===== config.mk =====
export PLATFORM = asap7
export DESIGN_NAME = tt_um_brs_3
export DESIGN_NICKNAME = d
export VERILOG_FILES = /design/src/rtl/tt_um_brs_3.sv
export SDC_FILE = /design/constraint.sdc
export NUM_CORES = 1
export LEC_CHECK = 0
export BUFFER_PORTS_ARGS = -buffer_cell BUFx2_ASAP7_75t_R
export CORE_MARGIN = 1
export CORE_UTILIZATION = 34
export CORNER = BC
export DETAILED_ROUTE_END_ITERATION = 16
export PLACE_DENSITY = 0.64
export SYNTH_ARGS = -nofsm -noshare
export SYNTH_HDL_FRONTEND = slang
export SYNTH_SLANG_ARGS = --single-unit

===== constraint.sdc =====
# times in ps, capacitances in fF
create_clock -name clk -period 430 [get_ports clk]
set_input_delay 64.5 -clock clk [delete_from_list [all_inputs] [get_ports clk]]
set_output_delay 64.5 -clock clk [all_outputs]
set_load 5 [all_outputs]

===== src/rtl/tt_um_brs_3.sv =====
// Registered 8-bit barrel rotate/shift/permute unit for the TinyTapeout tile.
// Each valid cycle transforms ui_in (or the previous result when FB=1) into R.
module tt_um_brs_3 (
    input  logic       clk,
    input  logic       rst_n,
    input  logic       ena,
    input  logic [7:0] ui_in,
    input  logic [7:0] uio_in,
    output logic [7:0] uo_out,
    output logic [7:0] uio_out,
    output logic [7:0] uio_oe
);

    localparam logic [2:0] OP_SLL  = 3'b000;
    localparam logic [2:0] OP_SRL  = 3'b001;
    localparam logic [2:0] OP_SRA  = 3'b010;
    localparam logic [2:0] OP_ROL  = 3'b011;
    localparam logic [2:0] OP_ROR  = 3'b100;
    localparam logic [2:0] OP_REV  = 3'b101;
    localparam logic [2:0] OP_NSW  = 3'b110;

    logic [2:0] amt;
    logic [2:0] op;
    logic       valid;
    logic       fb;

    logic [7:0] r;
    logic [7:0] src;
    logic       left;
    logic       rot;
    logic       arith;
    logic [7:0] s0;
    logic [7:0] s1;
    logic [7:0] s2;
    logic [7:0] s3;
    logic       fill1;
    logic [1:0] fill2;
    logic [3:0] fill4;
    logic [7:0] shifted;
    logic [7:0] result;

    function automatic logic [7:0] rev8(input logic [7:0] x);
        logic [7:0] y;
        for (int i = 0; i < 8; i++) begin
            y[i] = x[7-i];
        end
        return y;
    endfunction

    assign amt   = uio_in[2:0];
    assign op    = uio_in[5:3];
    assign valid = uio_in[6];
    assign fb    = uio_in[7];

    assign src = fb ? r : ui_in;

    // Left ops reuse the right shifter by reversing the operand before and after.
    assign left  = (op == OP_SLL) || (op == OP_ROL);
    assign rot   = (op == OP_ROL) || (op == OP_ROR);
    assign arith = (op == OP_SRA);

    assign s0 = left ? rev8(src) : src;

    // Three log stages (1, 2, 4); fill is wrapped bits, sign copies, or zeros.
    always_comb begin
        fill1 = rot ? s0[0]   : (arith ? s0[7]        : 1'b0);
        s1    = amt[0] ? {fill1, s0[7:1]} : s0;
        fill2 = rot ? s1[1:0] : (arith ? {2{s1[7]}}   : 2'b00);
        s2    = amt[1] ? {fill2, s1[7:2]} : s1;
        fill4 = rot ? s2[3:0] : (arith ? {4{s2[7]}}   : 4'b0000);
        s3    = amt[2] ? {fill4, s2[7:4]} : s2;
    end

    assign shifted = left ? rev8(s3) : s3;

    always_comb begin
        result = src;
        case (op)
            OP_SLL, OP_SRL, OP_SRA, OP_ROL, OP_ROR: result = shifted;
            OP_REV:  result = rev8(src);
            OP_NSW:  result = {src[3:0], src[7:4]};
            default: result = src;
        endcase
    end

    always_ff @(posedge clk) begin
        if (rst_n) begin
            r <= 8'h00;
        end else if (ena && valid) begin
            r <= result;
        end
    end

    assign uo_out  = r;
    assign uio_out = 8'h00;
    assign uio_oe  = 8'h00;

endmodule


* Yosys cells after proc, flatten, opt, wreduce, memory -nomap -nowiden
Index checks and enable logic that the tools add are counted.
** Cells by class
- Equality and inequality tests :: 6
- Multiplexer cells :: 13
- Reductions and logical operators :: 5
** Operators with widths (number)
- $mux W8 :: 6
- $pmux W8 S3 :: 1
- $eq A3 B3 Y1 const B :: 3
- $mux W4 :: 2
- $eq A3 B2 Y1 const B :: 2
- $reduce_or A5 Y1 :: 1
- $mux W2 :: 2
- $eq A3 B1 Y1 const B :: 1
- $logic_not A3 Y1 :: 1
- $logic_or A1 B1 Y1 :: 2
- $mux W1 :: 2
- $logic_and A1 B1 Y1 :: 1
** Storage, ports and cells
- Register bits after elaboration :: 8
- Input bits :: 19
- Output and inout port bits :: 24
- Word-level logic and storage cells :: 25

* Depth between registers and ports, before layout
Gate-level depths: netlist of the first run.
- Depth after elaboration :: 14
- Mapped depth :: 9
- Gate-level depth less buffers :: 8

* Least setup slack after synthesis of the first run
No wires, ideal clock.
- Path kind :: input to register
- From :: input port uio_in[4]
- To :: register r[3], in the netlist uo_out[3]
- Library setup time :: 15.3 ps
- Arrival time :: 238.9 ps
- Data required time :: 414.7 ps
- Path slack :: 175.8 ps
- Stages :: 9
- Path buffers :: 1
- Path through :: XNOR2x1 -> AND2x4 -> BUFx12f -> AND4x1 -> OR4x1 -> OA221x2 -> OR3x1 -> OA211x2 -> NOR2x2
** Between the ends
- Longest elaborated chain between the ends :: 14
- Elaborated cells between the ends (all ways) :: 22
- Classes of those cells :: eq/ne (6); mux (12); reduce/logical (4)
** Ends and longest elaborated chain
- start: declaration :: RTL line 8 : input logic [7:0] uio_in,
- $eq A3 B2 Y1 / $logic_not A3 Y1 (equally long branches) :: RTL line 58, 59, 78
- $logic_or A1 B1 Y1 :: RTL line 58 : assign left = (op == OP_SLL) || (op == OP_ROL);
- $mux W8 :: RTL line 62 : assign s0 = left ? rev8(src) : src;
- $mux W1 (2 in series) :: RTL line 66 : fill1 = rot ? s0[0] : (arith ? s0[7] : 1'b0);
- $mux W8 :: RTL line 67 : s1 = amt[0] ? {fill1, s0[7:1]} : s0;
- $mux W2 (2 in series) :: RTL line 68 : fill2 = rot ? s1[1:0] : (arith ? {2{s1[7]}} : 2'b00);
- $mux W8 :: RTL line 69 : s2 = amt[1] ? {fill2, s1[7:2]} : s1;
- $mux W4 (2 in series) :: RTL line 70 : fill4 = rot ? s2[3:0] : (arith ? {4{s2[7]}} : 4'b0000);
- $mux W8 :: RTL line 71 : s3 = amt[2] ? {fill4, s2[7:4]} : s2;
- $mux W8 :: RTL line 74 : assign shifted = left ? rev8(s3) : s3;
- $pmux W8 S3 * :: RTL line 78 : case (op)
- end signal: assignment :: RTL line 90 : r <= result;
- end: declaration :: RTL line 27 : logic [7:0] r;
Every way passes the cells marked *; elsewhere a longest branch is shown, timed or not.
A chain may end at the register's enable or synchronous reset.

* Worst setup path after layout of the first run
- From :: input port uio_in[3]
- To :: register r[3], in the netlist uo_out[3]
Same word-level chain as after synthesis.

==> flow_metrics.env, run 1 <==
export IMPL_grtUsagem3_pct=12.19
export IMPL_cts_sinks=8
export IMPL_placed_cell_area_sq_um=25.88
export IMPL_drv_slew=0
export IMPL_drt_iter0_drc=57
export IMPL_dp_hpwl_microns=470.8
export IMPL_initial_core_util_pct=35.52
export IMPL_core_sq_um=67.36
export IMPL_largest_reg_flops=8
export IMPL_hold_viol=0
export IMPL_synth_distinct_cells=42
export IMPL_crit_slowest_cell="OR4x1"
export IMPL_dp_cells=295
export IMPL_cts_root_buf="BUFx2"
export IMPL_holdWs_ps=48.33
export IMPL_cpPeakStageDelay_ps=34
export IMPL_fin_tns_setup_ps=0
export IMPL_syn2layout_area_growth_pct=9.079
export IMPL_grt_busiest_layer="M2"
export IMPL_hold_buffers=0
export IMPL_path_cells="BUFx2 -> XNOR2x1 -> NAND2x2 -> AND4x1 -> OR4x1 -> OA221x2 -> OR3x1 -> OA211x2 -> NOR2x2"
export IMPL_diodes=0
export IMPL_instances_no_fill=298
export IMPL_hp_class="flip-flop to flip-flop"
export IMPL_clk_latency_ps=28
export IMPL_drive_gt1_share_pct=30.25
export IMPL_worstPathArrival_ps=287
export IMPL_cap_violations=0
export IMPL_fin_util_pct=38.74
export IMPL_crit_required_ps=451
export IMPL_min_period_ps=265.7
export IMPL_grt_pass1_wl_microns=939
export IMPL_grt_max_degree=25
export IMPL_rsz0062_at_grt="false"
export IMPL_critical_path_class="input pin to flip-flop"
export IMPL_clk_pin_slew_ps=12
export IMPL_grt_use_m4_pct=2.343
export IMPL_status="complete, no violations"
export IMPL_clock_path_buffers=2
export IMPL_postCtsSetupBuffers=0
export IMPL_synthCells=221
export IMPL_avgSynthCellArea_sq_um=0.1083
export IMPL_dp_slack_ps=131.9
export IMPL_cts_max_level=1
export IMPL_nets=259
export IMPL_power_density_mw_per_mm2=5821
export IMPL_port_buffers=26
export IMPL_final_area_sq_um=26.10
export IMPL_setup_viol=0
export IMPL_fin_ws_ps=164.3
export IMPL_synth_warnings=1
export IMPL_netlist_area_sq_um=23.93
export IMPL_final_antenna_net_count=0
export IMPL_crit_buf_inv=1
export IMPL_power_leakage_nw=15.13
export IMPL_io_pins=43
export IMPL_grt_usage_pct=6.621
export IMPL_relSlewSlack_pct=67.30
export IMPL_numCtsBuffers=3
export IMPL_ys_seq_area_share_pct=9.750
export IMPL_cp_max_fo=24
export IMPL_cts_resized_gates=0
export IMPL_place_gp_congestion=0.5363
export IMPL_start_kind="input pin"
export IMPL_grt_util_m2_pct=15.54
export IMPL_viasPerCell=7.295
export IMPL_worst_slew_pin_slew_ps=104.7
export IMPL_die_w_microns=10.39
export IMPL_grt_pass1_vias=1937
export IMPL_grt_overflow_total=0
export IMPL_endpoint_kind="flip-flop"
export IMPL_synth_seq_cells=8
export IMPL_drt_total_wl_microns=581
export IMPL_p_total_mw=0.1519
export IMPL_via_count=2174
export IMPL_critPathTopFamily="simple AND/OR/NAND/NOR gates"
export IMPL_cts_tree="done"
export IMPL_fmax_mhz=3764
export IMPL_rows=30
export IMPL_drtPass1Iterations=4
export IMPL_wl_per_cell_microns=1.950
export IMPL_fin_worst_skew_ps=1.775
export IMPL_drcViolationCount=0
export IMPL_dieArea_sq_um=107.9
export IMPL_irDropWorstVdd_mv=0.9169
export IMPL_die_y_microns=10.39
export IMPL_finalCritPeriodShare_pct=61.79
path summary, 6_finish.rpt:
kind / from / end / cells after the start / slack, ps
worst max register to register: uo_out[5] / uo_out[3] / 8 / 208
worst min register to register: uo_out[4] / uo_out[4] / 2 / 48
worst max-delay path: uio_in[3] / uo_out[3] / 9 / 164
worst min-delay path: uo_out[4] / uo_out[4] / 2 / 48
report_power, final:
part / switching (mW) / total [mW] / internal [mW]
Combinational: 0.0583 / 0.0980 / 0.0396
Sequential: 0.00223 / 0.0347 / 0.0325
Clock: 0.00992 / 0.0193 / 0.00934
synth_stat cells (all sizes together):
cell type / instances / share of area (%)
AND2: 10 / 3.9
AND3: 12 / 4.4
AND4: 26 / 11
AO21: 18 / 6.6
AO211: 2 / 2.0
AO22: 7 / 3.8
AO221: 6 / 3.7
AO222: 1 / 0.73
AO32: 2 / 0.98
AOI21: 8 / 3.9
AOI211: 2 / 1.5
AOI22: 1 / 0.61
AOI221: 1 / 0.85
BUF: 27 / 9.8
DFFHQN: 8 / 9.8
INV: 16 / 3.3
NAND2: 29 / 11
NOR2: 5 / 2.1
NOR3: 1 / 0.67
OA21: 8 / 3.4
OA211: 6 / 2.9
OA22: 2 / 1.2
OA221: 1 / 0.98
OA222: 2 / 1.5
OA31: 2 / 1.8
OR2: 1 / 0.37
OR3: 7 / 2.6
OR4: 6 / 2.6
OR5: 2 / 0.98
TIELO: 1 / 0.18
XNOR2: 1 / 0.73
cell families after synthesis:
logic type	Yosys count	synth area share, %
other cells	1	0.1828
flops	8	9.750
compound gates	69	36.38
simple gates	99	39.85
xor+xnor	1	0.7313
buf+inv	43	13.10
cell type report:
cell class | count | area, sq um
fillers | 372 | 41.26
tie cells | 16 | 0.6998
well taps | 60 | 1.750
repair buffers | 26 | 1.895
clock buffers | 3 | 0.2187
flip-flops and latches | 8 | 2.333
multi-input cells | 169 | 18.41
inverters | 16 | 0.7873
worst register-to-register path: stages (launching register included):
cell,delay [ps]
DFFHQNx1,40
INVx1,13
NAND2x1,17
AND4x2,22
OR4x1,32
OA221x2,34
OR3x1,20
OA211x2,30
NOR2x2,8
metal layers:
metal | share of wire [%] | wire (microns)
M2 | 39 | 224
M3 | 45 | 259
M4 | 13 | 75
M5 | 3.6 | 21
M6 | 0 | 0
M7 | 0 | 0
cells in the final DEF, fill, tap and decap left out:
cell and instances:
AO32x1 2, OA31x2 2, AOI22x1 1, AO22x1 7, AND4x2 3, NOR2x1 4
AOI21x1 8, OA221x2 1, AO211x2 2, TIELOx1 16, AO21x1 18, OA211x2 6
AOI211x1 2, AND3x1 12, OR3x1 7, NAND2x1 27, AO221x1 6, OR4x1 6
AND2x2 9, XNOR2x1 1, INVx1 14, OA22x2 2, AND2x4 1, AND4x1 23
BUFx2 29, OA21x2 8, OR5x1 2, DFFHQNx1 8, OA222x2 2, NOR3x1 1
INVx2 1, INVx6 1, AO222x2 1, OR2x2 1, NOR2x2 1, AOI221x1 1
NAND2x2 2
(Power assumes the default switching activity.)
==> run 2, diff against run 1 <==
clock period = 275 ps   (was 430 ps; I/O delays follow)
==> run 2 against run 1 <==
Total power increased by 57%. Register-to-register slack got worse by 160 ps. Sequential share of layout area decreased by 0.089 points. Critical path type unchanged.
==> flow_metrics.env, run 2 (synthesis gave the netlist of run 1 again) <==
export IMPL_status="complete, no violations"
export IMPL_die_w_microns=10.39
export IMPL_cpPeakStageDelay_ps=27
export IMPL_start_kind="input pin"
export IMPL_via_count=2180
export IMPL_drive_gt1_share_pct=31.12
export IMPL_diodes=0
export IMPL_cts_sinks=8
export IMPL_worstPathArrival_ps=251
export IMPL_grt_util_m2_pct=16.26
export IMPL_drt_iter0_drc=78
export IMPL_fin_tns_setup_ps=0
export IMPL_r2r_start="uo_out[0]"
export IMPL_relSlewSlack_pct=67.66
export IMPL_cap_violations=0
export IMPL_initial_core_util_pct=35.52
export IMPL_hold_viol=0
export IMPL_drcViolationCount=0
export IMPL_critical_path_class="input pin to flip-flop"
export IMPL_numCtsBuffers=3
export IMPL_drv_slew=0
export IMPL_p_total_mw=0.2387
export IMPL_holdWs_ps=41.53
export IMPL_largest_reg_flops=8
export IMPL_io_pins=43
export IMPL_worstSetupStartpoint="uio_in[3]"
export IMPL_cts_max_level=1
export IMPL_syn2layout_area_growth_pct=10.18
export IMPL_drtPass1Iterations=5
export IMPL_hold_buffers=0
export IMPL_endpoint_kind="flip-flop"
export IMPL_reg2reg_slack_ps=53
export IMPL_layout_commonest_cell="BUFx2"
export IMPL_layout_common_cells="BUFx2, NAND2x1, AND4x1, AO21x1, TIELOx1"
export IMPL_die_y_microns=10.39
export IMPL_grt_overflow_total=0
export IMPL_rows=30
export IMPL_fin_ws_ps=43.84
export IMPL_grt_pass1_wl_microns=948
export IMPL_crit_required_ps=294
export IMPL_grt_use_m4_pct=1.599
export IMPL_wl_per_cell_microns=1.957
export IMPL_min_period_ps=231.2
export IMPL_grt_max_degree=17
export IMPL_r2r_cells=8
export IMPL_core_sq_um=67.36
export IMPL_cts_tree="done"
export IMPL_grt_busiest_layer="M2"
export IMPL_power_density_mw_per_mm2=9054
export IMPL_place_gp_congestion=0.5488
export IMPL_cts_resized_gates=0
export IMPL_nets=262
export IMPL_worst_slew_pin_slew_ps=103.5
export IMPL_grt_pass1_vias=1930
export IMPL_setup_viol=0
export IMPL_final_antenna_net_count=0
export IMPL_rsz0062_at_grt="false"
export IMPL_viasPerCell=7.243
export IMPL_irDropWorstVdd_mv=1.733
export IMPL_crit_slowest_cell="BUFx3"
export IMPL_path_cells="BUFx2 -> XNOR2x1 -> NAND2x2 -> BUFx3 -> AND3x1 -> AO21x1 -> OA222x2 -> AOI22x1 -> AND4x1 -> AO211x2"
export IMPL_cts_root_buf="BUFx2"
export IMPL_power_leakage_nw=15.36
export IMPL_clk_latency_ps=28
export IMPL_postCtsSetupBuffers=0
export IMPL_fmax_mhz=4326
export IMPL_crit_end="uo_out[5]"
export IMPL_grtUsagem3_pct=12.78
export IMPL_port_buffers=26
export IMPL_drt_total_wl_microns=589
export IMPL_rr_endpoint="uo_out[3]"
export IMPL_fin_worst_skew_ps=1.685
export IMPL_dp_slack_ps=11.94
export IMPL_hp_class="input pin to flip-flop"
export IMPL_cp_max_fo=16
export IMPL_clk_pin_slew_ps=12
export IMPL_dp_hpwl_microns=490.4
export IMPL_clock_path_buffers=2
export IMPL_dieArea_sq_um=107.9
export IMPL_finalCritPeriodShare_pct=84.06
export IMPL_fin_util_pct=39.13
export IMPL_grt_usage_pct=6.645
-- run 2: changes by cell type in the layout (fill, tap and decap cells not counted), sizes merged --
cell	before	now
BUF	29	32
-- run 2: worst min path at each step --
stage	startpoint	to	slack (ps)	depth (start not counted)
floorplan	uo_out[4]	uo_out[4]	46	2
global placement	uo_out[4]	uo_out[4]	48	2
detailed placement	uo_out[4]	uo_out[4]	48	2
CTS	rst_n	uo_out[4]	42	3
global route	rst_n	uo_out[4]	42	3
finish	rst_n	uo_out[4]	42	3
-- run 2: layout make-up --
type	count	area, sq um
sequential	8	2.333
tie	16	0.6998
inverter	16	0.7873
timing repair buffer	29	2.158
clock buffer	3	0.2187
multi-input combinational	169	18.41
tap	60	1.750
fill	377	41.00
-- run 2: routing by layer --
metal	vias up	routed length [microns]	part of all wire, %
M1	851	-	-
M6	0	0	0
M4	29	78	13
M5	0	18	3.1
M2	1122	217	37
M7	-	0	0
M3	178	276	47
-- run 2: critical path, delay by kind of cell --
family / cells / cell delay, ps
AO/OA/AOI/OAI: 4 / 75
XOR/XNOR: 1 / 23
buffers and inverters: 2 / 44
AND/OR/NAND/NOR: 3 / 62
-- run 2: metrics by stage --
stage | instance area, sq um | std cells
2_1_floorplan | 24.58 | 236
3_3_place_gp | 26.14 | 298
3_5_place_dp | 26.14 | 298
4_1_cts | 26.36 | 301
5_1_grt | 26.36 | 301
6_report | 26.36 | 301
-- run 2: power breakdown --
part	total, mW	internal, mW	switching, mW	leakage (nW)
clock network	0.0297	0.0146	0.0150	0.130
registers	0.0542	0.0507	0.00349	1.29
logic	0.155	0.0633	0.0915	13.9
